===== src/rtl/bullet_engine.sv =====
// Two-player projectile engine: one bullet per player, spawned on fire and advanced once per frame tick.
// Resolves boundary exits, bullet-on-player hits (one-cycle collide pulses) and head-on annihilation.
module bullet_engine #(
   parameter int COORD_W         = 10,
   parameter int SCREEN_W        = 640,
   parameter int SCREEN_H        = 480,
   parameter int PLAYER_SIZE     = 16,
   parameter int BULLET_SIZE     = 4,
   parameter int BULLET_SPEED    = 4,
   parameter int COOLDOWN_FRAMES = 15
) (
   input  logic               clk_i,
   input  logic               reset_ni,
   input  logic               frame_tick_i,
   input  logic               enable_i,
   input  logic               clear_i,
   input  logic               fire_p1_i,
   input  logic               fire_p2_i,
   input  logic [COORD_W-1:0] p1_x_i,
   input  logic [COORD_W-1:0] p1_y_i,
   input  logic [COORD_W-1:0] p2_x_i,
   input  logic [COORD_W-1:0] p2_y_i,
   input  logic [1:0]         p1_dir_i,
   input  logic [1:0]         p2_dir_i,
   output logic [COORD_W-1:0] b1_x_o,
   output logic [COORD_W-1:0] b1_y_o,
   output logic [COORD_W-1:0] b2_x_o,
   output logic [COORD_W-1:0] b2_y_o,
   output logic               b1_active_o,
   output logic               b2_active_o,
   output logic               bullet_collide_player_1_o,
   output logic               bullet_collide_player_2_o
);

   localparam int W1   = COORD_W + 1;
   localparam int CD_W = $clog2(COOLDOWN_FRAMES + 1);

   localparam logic [0:0] S_IDLE = 1'b0;
   localparam logic [0:0] S_FLY  = 1'b1;

   localparam logic [1:0] DIR_UP    = 2'd0;
   localparam logic [1:0] DIR_RIGHT = 2'd1;
   localparam logic [1:0] DIR_DOWN  = 2'd2;
   localparam logic [1:0] DIR_LEFT  = 2'd3;

   localparam logic [W1-1:0]      PS      = W1'(PLAYER_SIZE);
   localparam logic [W1-1:0]      BS      = W1'(BULLET_SIZE);
   localparam logic [W1-1:0]      SPD     = W1'(BULLET_SPEED);
   localparam logic [W1-1:0]      SW      = W1'(SCREEN_W);
   localparam logic [W1-1:0]      SH      = W1'(SCREEN_H);
   localparam logic [W1-1:0]      OFF     = W1'(PLAYER_SIZE / 2 - BULLET_SIZE / 2);
   localparam logic [COORD_W-1:0] SPD_C   = COORD_W'(BULLET_SPEED);
   localparam logic [CD_W-1:0]    CD_LOAD = CD_W'(COOLDOWN_FRAMES);
   localparam logic [CD_W-1:0]    CD_ONE  = CD_W'(1);

   typedef struct packed {
      logic [0:0]         st;
      logic [COORD_W-1:0] x;
      logic [COORD_W-1:0] y;
      logic [1:0]         dir;
      logic [CD_W-1:0]    cd;
      logic               hit;
   } bullet_t;

   bullet_t b1_q, b2_q, b1_d, b2_d;

   function automatic logic overlap(input logic [W1-1:0] ax, input logic [W1-1:0] ay,
                                    input logic [W1-1:0] asz, input logic [W1-1:0] bx,
                                    input logic [W1-1:0] by, input logic [W1-1:0] bsz);
      return (ax < bx + bsz) && (ax + asz > bx) && (ay < by + bsz) && (ay + asz > by);
   endfunction

   // One tick of a single bullet: spawn or move, then the hit test against the opponent.
   function automatic bullet_t bullet_step(input bullet_t b, input logic fire,
                                           input logic [COORD_W-1:0] px, input logic [COORD_W-1:0] py,
                                           input logic [1:0] pdir,
                                           input logic [COORD_W-1:0] ox, input logic [COORD_W-1:0] oy);
      bullet_t       n;
      logic          live;
      logic [W1-1:0] x1;
      logic [W1-1:0] y1;
      n     = b;
      n.hit = 1'b0;
      live  = 1'b0;
      x1    = {1'b0, b.x};
      y1    = {1'b0, b.y};
      n.cd  = (b.cd != '0) ? b.cd - CD_ONE : b.cd;
      if (b.st == S_IDLE) begin
         if (fire && b.cd == '0) begin
            n.x   = COORD_W'({1'b0, px} + OFF);
            n.y   = COORD_W'({1'b0, py} + OFF);
            n.dir = pdir;
            n.cd  = CD_LOAD;
            live  = 1'b1;
         end
      end else begin
         case (b.dir)
            DIR_UP:    if (y1 >= SPD)           begin n.y = b.y - SPD_C; live = 1'b1; end
            DIR_RIGHT: if (x1 + SPD + BS <= SW) begin n.x = b.x + SPD_C; live = 1'b1; end
            DIR_DOWN:  if (y1 + SPD + BS <= SH) begin n.y = b.y + SPD_C; live = 1'b1; end
            DIR_LEFT:  if (x1 >= SPD)           begin n.x = b.x - SPD_C; live = 1'b1; end
         endcase
      end
      if (live && overlap({1'b0, n.x}, {1'b0, n.y}, BS, {1'b0, ox}, {1'b0, oy}, PS)) begin
         live  = 1'b0;
         n.hit = 1'b1;
      end
      n.st = live ? S_FLY : S_IDLE;
      return n;
   endfunction

   always_comb begin
      b1_d = bullet_step(b1_q, fire_p1_i, p1_x_i, p1_y_i, p1_dir_i, p2_x_i, p2_y_i);
      b2_d = bullet_step(b2_q, fire_p2_i, p2_x_i, p2_y_i, p2_dir_i, p1_x_i, p1_y_i);
      if (b1_d.st == S_FLY && b2_d.st == S_FLY &&
          overlap({1'b0, b1_d.x}, {1'b0, b1_d.y}, BS, {1'b0, b2_d.x}, {1'b0, b2_d.y}, BS)) begin
         b1_d.st = S_IDLE;
         b2_d.st = S_IDLE;
      end
   end

   always_ff @(posedge clk_i or negedge reset_ni) begin
      if (!reset_ni) begin
         b1_q <= '0;
         b2_q <= '0;
      end else if (clear_i || !enable_i) begin
         b1_q <= '0;
         b2_q <= '0;
      end else if (frame_tick_i) begin
         b1_q <= b1_d;
         b2_q <= b2_d;
      end else begin
         // collide pulses last exactly one cycle after the tick edge
         b1_q.hit <= 1'b0;
         b2_q.hit <= 1'b0;
      end
   end

   assign b1_x_o                    = b1_q.x;
   assign b1_y_o                    = b1_q.y;
   assign b2_x_o                    = b2_q.x;
   assign b2_y_o                    = b2_q.y;
   assign b1_active_o               = (b1_q.st == S_FLY);
   assign b2_active_o               = (b2_q.st == S_FLY);
   assign bullet_collide_player_2_o = b1_q.hit;
   assign bullet_collide_player_1_o = b2_q.hit;

endmodule


===== config.mk =====
export PLATFORM = ihp-sg13g2
export DESIGN_NAME = bullet_engine
export DESIGN_NICKNAME = d
export VERILOG_FILES = /design/src/rtl/bullet_engine.sv
export SDC_FILE = /design/constraint.sdc
export NUM_CORES = 1
export LEC_CHECK = 0
export ABC_CLOCK_PERIOD_IN_PS = 6500
export BUFFER_PORTS_ARGS = -buffer_cell sg13g2_buf_2
export CAP_MARGIN = 20
export CELL_PAD_IN_SITES_DETAIL_PLACEMENT = 1
export CELL_PAD_IN_SITES_GLOBAL_PLACEMENT = 2
export CORE_MARGIN = 20
export CORE_UTILIZATION = 40
export DETAILED_ROUTE_END_ITERATION = 7
export HOLD_SLACK_MARGIN = 0.03
export PLACE_DENSITY_LB_ADDON = 0.1
export SLEW_MARGIN = 10
export SYNTH_ARGS = -nofsm -noshare
export SYNTH_HDL_FRONTEND = slang
export SYNTH_SLANG_ARGS = --single-unit

===== constraint.sdc =====
create_clock -name clk_i -period 6.5 [get_ports clk_i]
set_input_delay 1.3 -clock clk_i [delete_from_list [all_inputs] [get_ports clk_i]]
set_output_delay 1.3 -clock clk_i [all_outputs]
set_load 0.1 [all_outputs]

==> results of run 1 <==
synth_stat cells, types with 25 or more instances:
| library cell | n | area, µm² |
|---|---|---|
| a22oi_1 | 36 | 391 |
| a221oi_1 | 74 | 1070 |
| nand2_1 | 139 | 1010 |
| inv_1 | 84 | 457 |
| nand3_1 | 76 | 689 |
| o21ai_1 | 169 | 1530 |
| a21o_1 | 41 | 521 |
| dfrbpq_1 | 56 | 2740 |
| buf_2 | 91 | 826 |
| nor2b_1 | 25 | 227 |
| or2_1 | 25 | 227 |
| nand2b_1 | 31 | 281 |
| and2_1 | 40 | 363 |
| nor4_1 | 35 | 381 |
| a21oi_1 | 160 | 1450 |
| buf_4 | 34 | 494 |
| buf_1 | 184 | 1340 |
| nand4_1 | 50 | 544 |
| nor2_1 | 187 | 1360 |
| nor3_1 | 63 | 572 |
flip-flops by register name (all words and copies together) (netlist names):
name                       count
bullet_collide_player_1_o      1
b1_x_o                        10
b1_y_o                        10
b1_active_o                    1
bullet_collide_player_2_o      1
b2_active_o                    1
b1_q                           6
b2_y_o                        10
b2_q                           6
b2_x_o                        10
power breakdown:
group | internal [µW] | switching, µW
Combinational | 186 | 394
Sequential | 480 | 11.5
Clock | 102 | 101
worst reg2reg max path, stage by stage, from the launching register on:
cell and delay (ns):
dfrbpq_1 0.24, nor4_2 0.37, and2_1 0.26, buf_1 0.29, mux2_1 0.22, a22oi_1 0.27, and3_1 0.31, nand3_1 0.33
a21o_1 0.18, nor4_1 0.14, or3_1 0.16, a221oi_1 0.05, o21ai_1 0.08, nor4_2 0.06, a221oi_1 0.15
logic make-up (layout without fill, tap and decap cells):
family                    after synthesis  after routing  synth area share
AOI/OAI and AO/OA                     487            487             0.262
xor gates and xnor gates               30             30            0.0225
buffers and inverters                 404            331             0.173
DFF                                    56             56             0.142
muxes                                  24             24            0.0225
and+or+nand+nor                       789            789             0.378
layer usage:
layer | global-route usage | share of wire | vias up
Metal5 | 0 | 0 | -
Metal4 | 0.000573 | 0.031 | 0
Metal3 | 0.194 | 0.48 | 247
Metal2 | 0.265 | 0.49 | 6070
Metal1 | - | - | 6086
metrics by stage:
| step | cells | area [µm²] | hold WS, ns | setup slack [ns] |
|---|---|---|---|---|
| 2_1_floorplan | 1790 | 19300 | 0.304 | 3.22 |
| 3_3_place_gp | 1708 | 18300 | 0.318 | 2.46 |
| 3_5_place_dp | 1708 | 18300 | 0.339 | 2.39 |
| 4_1_cts | 1717 | 18600 | 0.350 | 2.55 |
| 5_1_grt | 1717 | 18600 | 0.371 | 2.32 |
| 6_report | 1717 | 18600 | 0.347 | 2.49 |
how the worst max path moves through the flow:
stage,startpoint,endpoint,slack [ns]
after floorplan,p1_x_i[1],b1_active_o$_DFFE_PN0P_,3.22
after detailed placement,p2_x_i[1],b2_active_o$_DFFE_PN0P_,2.39
final,p2_x_i[1],b2_active_o$_DFFE_PN0P_,2.49
after CTS,p2_x_i[1],b2_active_o$_DFFE_PN0P_,2.55
after global placement,p2_x_i[1],b1_active_o$_DFFE_PN0P_,2.46
after global routing,p2_x_i[1],b2_active_o$_DFFE_PN0P_,2.32
layout make-up:
type | instances | area [µm²]
multi-input cells | 1330 | 13200
repair buffers | 237 | 1890
fillers | 3779 | 28700
flip-flops and latches | 56 | 2740
clock buffers | 9 | 212
inverters | 85 | 464
==> results.yml, run 1 <==
detailed_routing:
  wl_metal3_um: 28800
  drc: 0
  wl_um: 59900
  wl_metal2_um: 29300
  via_per_inst: 7.22
  dr.pass1.iters: 5
  vias: 12403
  wl_per_cell_um: 34.9
  route.metal4.wl_um: 1840
  ant_nets: 0
  drt_iter0_drc: 704
die:
  die_h_um: 260
  fp.coreArea_um2: 47300
  die_x_um: 260
  die_area_um2: 67600
  num_tap_cells: 0
  std_cell_rows: 57
  io_pins: 95
  start_util: 0.409
sta:
  slew_headroom: 0.770
  drv_fanout: 0
  finalSetupViolations: 0
  report.final.slew_viol_count: 0
  worst_pin_slew_ns: 0.576
  fin_crit_sh: 0.617
  fmax_ghz: 0.249
  period_minus_slack_ns: 4.01
  hold_viol_final: 0
  finalSetupTns_ns: 0
  fin_skew_ns: 0.00571
  rsz0062_at_grt: "false"
synth:
  yosysSeqAreaShare: 0.142
  synth-warning-count: 1
  syn_avg_cell_area_um2: 10.8
  syn_inst: 1790
  synth_ff_type: "dfrbpq_1"
  syn_area_um2: 19300
  syn_nets: 1841
  synthDistinctLibCells: 36
  synth_seq_cells: 56
final_layout:
  final_common_cell: "nor2_1"
  final_util: 0.393
  syn2layout_area_growth_pct: -4.07
  drive_gt1_frac: 0.0740
  layout.cells.most_common_list: "nor2_1, o21ai_1, a21oi_1"
  n_antenna_cell: 0
  fin_nets: 1770
cts:
  clk_latency_ns: 0.19
  cts_root_buf: "buf_8"
  ctsHoldBuffers: 0
  cts_sinks: 56
  cts_buffers: 9
  cts_tree: "built"
  h-tree-depth: 3
  cts_resized: 0
  cts.path.max_buffers: 2
  post-cts-setup-buffers: 0
  path_clk_slew_ns: 0.04
worst_setup_path:
  rrSetupSlack_ns: 3.27
  crit_required_ns: 6.56
  cpPeakStageDelay_ns: 0.30
  r2r_end: "b1_active_o$_DFFE_PN0P_"
  crit_buf_inv: 2
  cp_slowest_cell: "a22oi_1"
  crit_family: "compound AO/OA/AOI/OAI gates"
  r2r_cells: 14
  crit_chain: "buf_2 > o21ai_1 > buf_1 > and4_1 > a21oi_1 > a22oi_1 > and3_1 > and2_1 > xnor2_1 > a221oi_1 > nand4_1 > a221oi_1 > a21oi_2 > o21ai_1 > a21oi_1"
  path_class: "in -> reg"
  timing.rr.start: "b1_q[1]$_DFFE_PN0P_"
  cp-end-kind: "flip-flop"
  path_max_fanout: 8
  critPathLaunchType: "primary input"
  cp_num_cells: 15
  critPathArrivalTime_ns: 4.07
place:
  portBuffers: 94
  gp_congestion: 0.513
  hpwlAfterDp_um: 49500
flow_run:
  cap_violations: 0
grt:
  antenna_found_initial: 0
  grt_pass1_vias: 12592
  grt_max_degree: 9
  overflow: 0
  grt_first_pass_wirelength_um: 90000
  track_usage: 0.113
power_and_ir_drop:
  leakagePower_uw: 1.67
  p_total_uw: 1280
  pwr_density_cell_nw_per_um2: 68.8
  irDropWorstVdd_mv: 0.903
status:
  status: "completed"
min_path:
  min_to: "b1_q[4]$_DFFE_PN0P_"
  worstHoldStart: "b1_q[4]$_DFFE_PN0P_"
  holdPathStages: 2
  worstHoldPathType: "reg -> reg"
Note: power is estimated with default switching activity, not from simulation.
==> run 2: changes to the inputs <==
- ABC_CLOCK_PERIOD_IN_PS: 6500 -> 3250
- CORE_UTILIZATION: 40 -> 34
- clock period: 6.5 -> 3.25 ns (I/O delays scaled with it)
==> run 2 against run 1 <==
Wire length rose by 5.1%. Critical path type unchanged. Final area rose by 2.1%. First-iteration DRC count fell by 2.8%. Clock power rose by 98%. Largest power group unchanged. Global-route usage fell by 0.82 points. Critical path depth did not move. Sequential power rose by 100%. Via count rose by 0.25%.
==> results.yml, run 2 (synthesized netlist as in run 1, its figures left out) <==
worst_setup_path:
  r2r_end: "b2_active_o$_DFFE_PN0P_"
  path_max_fanout: 8
  crit_required_ns: 3.31
  critPathLaunchType: "primary input"
  rrSetupSlack_ns: 0.40
  cpPeakStageDelay_ns: 0.43
  critPathArrivalTime_ns: 3.06
  timing.rr.start: "b1_active_o$_DFFE_PN0P_"
  path_class: "in -> reg"
  crit_chain: "buf_2 > o21ai_1 > buf_1 > or3_1 > a22oi_1 > a221oi_1 > inv_1 > nand2_1 > a221oi_1 > nand2b_1 > nand4_1 > a221oi_1 > a21oi_2 > o21ai_1 > a21oi_1"
  r2r_cells: 14
  crit_top_cell: "a221oi_1"
  cp_slowest_cell: "a221oi_1"
  cp-end-kind: "flip-flop"
detailed_routing:
  ant_nets: 0
  wl_per_cell_um: 35.6
  vias: 12434
  drt_iter0_drc: 684
  route.metal4.wl_um: 1500
  dr.pass1.iters: 5
  drc: 0
  wl_metal2_um: 31100
  wl_metal3_um: 30300
  via_per_inst: 7.04
  wl_um: 63000
die:
  io_pins: 95
  die_h_um: 279
  std_cell_rows: 62
  num_tap_cells: 0
  fp.coreArea_um2: 55800
  start_util: 0.347
  die_x_um: 279
  die_area_um2: 77600
final_layout:
  fin_nets: 1820
  drive_gt1_frac: 0.0792
  nFillCells: 4449
  ff_latch_area_um2: 2740
  final_common_cell: "nor2_1"
  instances_no_fill: 1767
  layout.cells.most_common_list: "nor2_1, buf_1, o21ai_1"
  syn2layout_area_growth_pct: -2.04
  n_antenna_cell: 0
  multi_input_area_um2: 13200
  final_util: 0.340
cts:
  cts_buffers: 9
  cts_root_buf: "buf_8"
  cts.path.max_buffers: 2
  cts_sinks: 56
  cts_tree: "built"
  path_clk_slew_ns: 0.04
  h-tree-depth: 3
  clk_latency_ns: 0.19
min_path:
  min_to: "b2_q[2]$_DFFE_PN0P_"
  holdPathStages: 2
  worstHoldStart: "b2_q[2]$_DFFE_PN0P_"
  worstHoldPathType: "reg -> reg"
sta:
  fin_skew_ns: 0.00441
  slew_headroom: 0.793
  worst_pin_slew_ns: 0.518
  report.final.slew_viol_count: 0
  finalSetupViolations: 0
  drv_fanout: 0
  setup_slack_ns: 0.248
  finalSetupTns_ns: 0
  hold_viol_final: 0
  period_minus_slack_ns: 3.00
  rsz0062_at_grt: "false"
  fmax_ghz: 0.333
  fin_crit_sh: 0.924
  whs_ns: 0.353
power_and_ir_drop:
  pwr_density_cell_nw_per_um2: 136
  irDropWorstVdd_mv: 2.56
  leakagePower_uw: 2.18
place:
  portBuffers: 94
  post-place-cells: 1755
  gp_congestion: 0.494
  hpwlAfterDp_um: 52700
  post-place-ws_ns: 0.00683
grt:
  track_usage: 0.105
  grt_max_degree: 9
  grt_pass1_vias: 13049
  grt_first_pass_wirelength_um: 94200
  overflow: 0
  antenna_found_initial: 0
flow_run:
  cap_violations: 0
status:
  status: "completed"
run 2: worst max-delay path, delay by kind of cell:
kind,cells,cell delay [ns]
simple gates,4,0.41
buf+inv,3,0.50
compound gates,8,1.50
run 2: how the worst max path moves through the flow:
| stage | cells past startpoint | startpoint | to |
|---|---|---|---|
| CTS | 17 | p2_y_i[2] | b1_active_o$_DFFE_PN0P_ |
| floorplan | 18 | p1_x_i[1] | b1_active_o$_DFFE_PN0P_ |
| global placement | 14 | p1_x_i[1] | b2_active_o$_DFFE_PN0P_ |
| finish | 15 | p2_x_i[1] | b2_active_o$_DFFE_PN0P_ |
| detailed placement | 17 | p2_y_i[2] | b1_active_o$_DFFE_PN0P_ |
| global route | 14 | p2_x_i[1] | b2_active_o$_DFFE_PN0P_ |
run 2: cell type report:
cell class | count | share of cell area
Clock buffer | 9 | 0.0112
Inverter | 85 | 0.0245
Multi-Input combinational cell | 1330 | 0.699
Sequential cell | 56 | 0.145
Timing Repair Buffer | 287 | 0.120
run 2: report_power, final:
| part | switching, µW | internal, µW |
|---|---|---|
| logic | 806 | 390 |
| clock network | 200 | 205 |
| registers | 23.3 | 961 |
| total | 1030 | 1550 |
run 2: timing repair:
action,4_1_cts,5_1_grt
gates resized for setup,0,1
hold buffers,0,0
setup buffers,0,3
setup endpoints to repair,0,2
run 2: through the flow:
| stage | power (µW) | cell area (µm²) |
|---|---|---|
| 4_1_cts | 2580 | 18900 |
| 6_report | 2590 | 19000 |
| 3_5_place_dp | 2180 | 18700 |
| 2_1_floorplan | 1910 | 19300 |
| 3_3_place_gp | 2170 | 18700 |
| 5_1_grt | 2750 | 19000 |
run 2: metal layers:
layer   part of all wire  track usage
Metal5            0.0011     0.000400
Metal4             0.024     0.000944
Metal2              0.49        0.240
Metal3              0.48        0.184
==> run 3: changes to the inputs <==
- ABC_CLOCK_PERIOD_IN_PS: 3250 -> 2900
- CORE_UTILIZATION: 34 -> 38
- clock period: 3.25 -> 2.9 ns (I/O delays scaled with it)
==> run 3 against run 2 <==
Non-clock buffer count is 103 higher. Worst hold slack improved by 0.0011 ns. Wire length grew 0.24%. Clock-buffer cell count did not move. Cell count grew 5.8%. Largest cell class unchanged. Sequential cell count did not move. Combinational power grew 18%. Highest routed layer unchanged. Die area is 9.1% lower. Critical path depth rose by 1.
==> results.yml, run 3 (synthesized netlist as in run 1, its figures left out) <==
final_layout:
  layout.cells.most_common_list: "buf_1, nor2_1, o21ai_1"
  drive_gt1_frac: 0.0995
  final_util: 0.403
  instances_no_fill: 1870
  fin_nets: 1923
  nFillCells: 3967
  syn2layout_area_growth_pct: 2.93
  final_common_cell: "buf_1"
  final_area_um2: 19900
  n_antenna_cell: 0
sta:
  hold_viol_final: 0
  fmax_ghz: 0.364
  worst_pin_slew_ns: 0.470
  drv_fanout: 0
  period_minus_slack_ns: 2.75
  whs_ns: 0.354
  finalSetupViolations: 0
  finalSetupTns_ns: 0
  report.final.slew_viol_count: 0
  slew_headroom: 0.813
  fin_crit_sh: 0.948
  fin_skew_ns: 0.00631
grt:
  grt_first_pass_wirelength_um: 94400
  busiest_layer: "Metal2"
  grt_use_metal3: 0.197
  grt_pass1_vias: 13323
  track_usage: 0.116
  grtUsagemetal4: 0.00406
  grt_max_degree: 9
  gr-usage-metal2: 0.268
  overflow: 0
  antenna_found_initial: 0
die:
  fp.coreArea_um2: 49400
  start_util: 0.392
  die_x_um: 266
  std_cell_rows: 58
  io_pins: 95
  die_h_um: 266
  num_tap_cells: 0
  die_area_um2: 70600
flow_run:
  cap_violations: 0
cts:
  cts.path.max_buffers: 2
  cts_buffers: 9
  cts_root_buf: "buf_8"
  h-tree-depth: 3
  path_clk_slew_ns: 0.04
  cts_sinks: 56
  clk_latency_ns: 0.19
  cts_tree: "built"
worst_setup_path:
  timing.rr.start: "b1_q[2]$_DFFE_PN0P_"
  path_max_fanout: 7
  path_class: "in -> reg"
  r2r_cells: 15
  crit_chain: "buf_2 > o21ai_1 > buf_8 > buf_1 > nand3b_1 > nand3_1 > a21o_1 > and2_1 > buf_1 > nor2_1 > a221oi_1 > o21ai_1 > nand4_1 > and4_1 > or4_1 > nor4_2"
  cp_slowest_cell: "or4_1"
  cp-end-kind: "flip-flop"
  rrSetupSlack_ns: 0.21
  cpPeakStageDelay_ns: 0.26
  critPathArrivalTime_ns: 2.78
  critPathLaunchType: "primary input"
  crit_required_ns: 2.93
  r2r_end: "b1_active_o$_DFFE_PN0P_"
place:
  post-place-cells: 1838
  placed_area_um2: 19400
  hpwlAfterDp_um: 53000
  gp_congestion: 0.539
  portBuffers: 94
power_and_ir_drop:
  swShare: 0.394
  p_comb_frac: 0.477
  irDropWorstVdd_mv: 3.98
  p_sw_uw: 1170
  power.internal_uw: 1800
  leakagePower_uw: 1.71
  pwr_density_cell_nw_per_um2: 149
  seq_power_share: 0.372
  clkPwrFrac: 0.151
status:
  status: "completed"
min_path:
  min_to: "b1_q[4]$_DFFE_PN0P_"
  worstHoldPathType: "reg -> reg"
  holdPathStages: 2
  worstHoldStart: "b1_q[4]$_DFFE_PN0P_"
detailed_routing:
  via_per_inst: 6.95
  wl_per_cell_um: 33.7
  wl_um: 63100
  drt_iter0_drc: 755
  vias: 12998
  ant_nets: 0
  drc: 0
  dr.pass1.iters: 4
-- run 3: cell count changes in the layout (fill, tap and decap cells not counted), moves of 4 or more --
cell / before / now
buf_2: 106 / 133
buf_1: 180 / 249
nor4_2: 9 / 13
buf_8: 9 / 14
nor4_1: 35 / 31
-- run 3: what timing repair did --
action | in CTS | in global routing
pin swaps | 1 | 17
hold buffers | 0 | 0
setup buffers | 1 | 22
endpoints found under the setup margin | 1 | 4
resized for setup | 0 | 24
-- run 3: layout make-up --
class / instances / area (µm²) / area share
Multi-Input combinational cell: 1330 / 13300 / 0.669
Sequential cell: 56 / 2750 / 0.138
Timing Repair Buffer: 390 / 3180 / 0.159
Inverter: 85 / 464 / 0.0233
Clock buffer: 9 / 212 / 0.0107
-- run 3: metrics by stage --
stage | worst slack, ns | total power (µW)
2_1_floorplan | 0.338 | 2140
3_3_place_gp | -0.176 | 2470
3_5_place_dp | -0.259 | 2480
4_1_cts | 0.00622 | 2930
5_1_grt | -0.00225 | 3140
6_report | 0.150 | 2970
-- run 3: per-layer routing --
layer	wire, µm	vias up	share of wire
Metal3	29900	285	0.47
Metal4	2200	4	0.035
Metal5	18	-	0.00029
Metal1	-	6389	-
Metal2	30900	6320	0.49
-- run 3: worst max-delay path, delay by kind of cell --
| kind | cells | cell delay, ns |
|---|---|---|
| compound gates | 4 | 0.55 |
| buf+inv | 4 | 0.43 |
| simple gates | 8 | 1.23 |
-- run 3: power groups by stage --
stage / combinational, µW / clock [µW] / sequential [µW]
2_1_floorplan: 1040 / 0 / 1100
3_3_place_gp: 1350 / 0 / 1110
3_5_place_dp: 1370 / 0 / 1110
4_1_cts: 1380 / 453 / 1100
5_1_grt: 1550 / 483 / 1110
6_report: 1420 / 447 / 1100
-- run 3: worst max-delay path by stage --
stage,end,slack (ns),from
final,bullet_collide_player_2_o$_DFF_PN0_,0.15,p1_y_i[2]
after global routing,b1_active_o$_DFFE_PN0P_,-0.002,b1_q[2]$_DFFE_PN0P_
after CTS,bullet_collide_player_2_o$_DFF_PN0_,0.006,b1_y_o[2]$_DFFE_PN0P_
after detailed placement,bullet_collide_player_2_o$_DFF_PN0_,-0.26,p1_x_i[1]
after global placement,bullet_collide_player_2_o$_DFF_PN0_,-0.18,p1_x_i[2]
after floorplan,b1_active_o$_DFFE_PN0P_,0.34,p1_x_i[1]
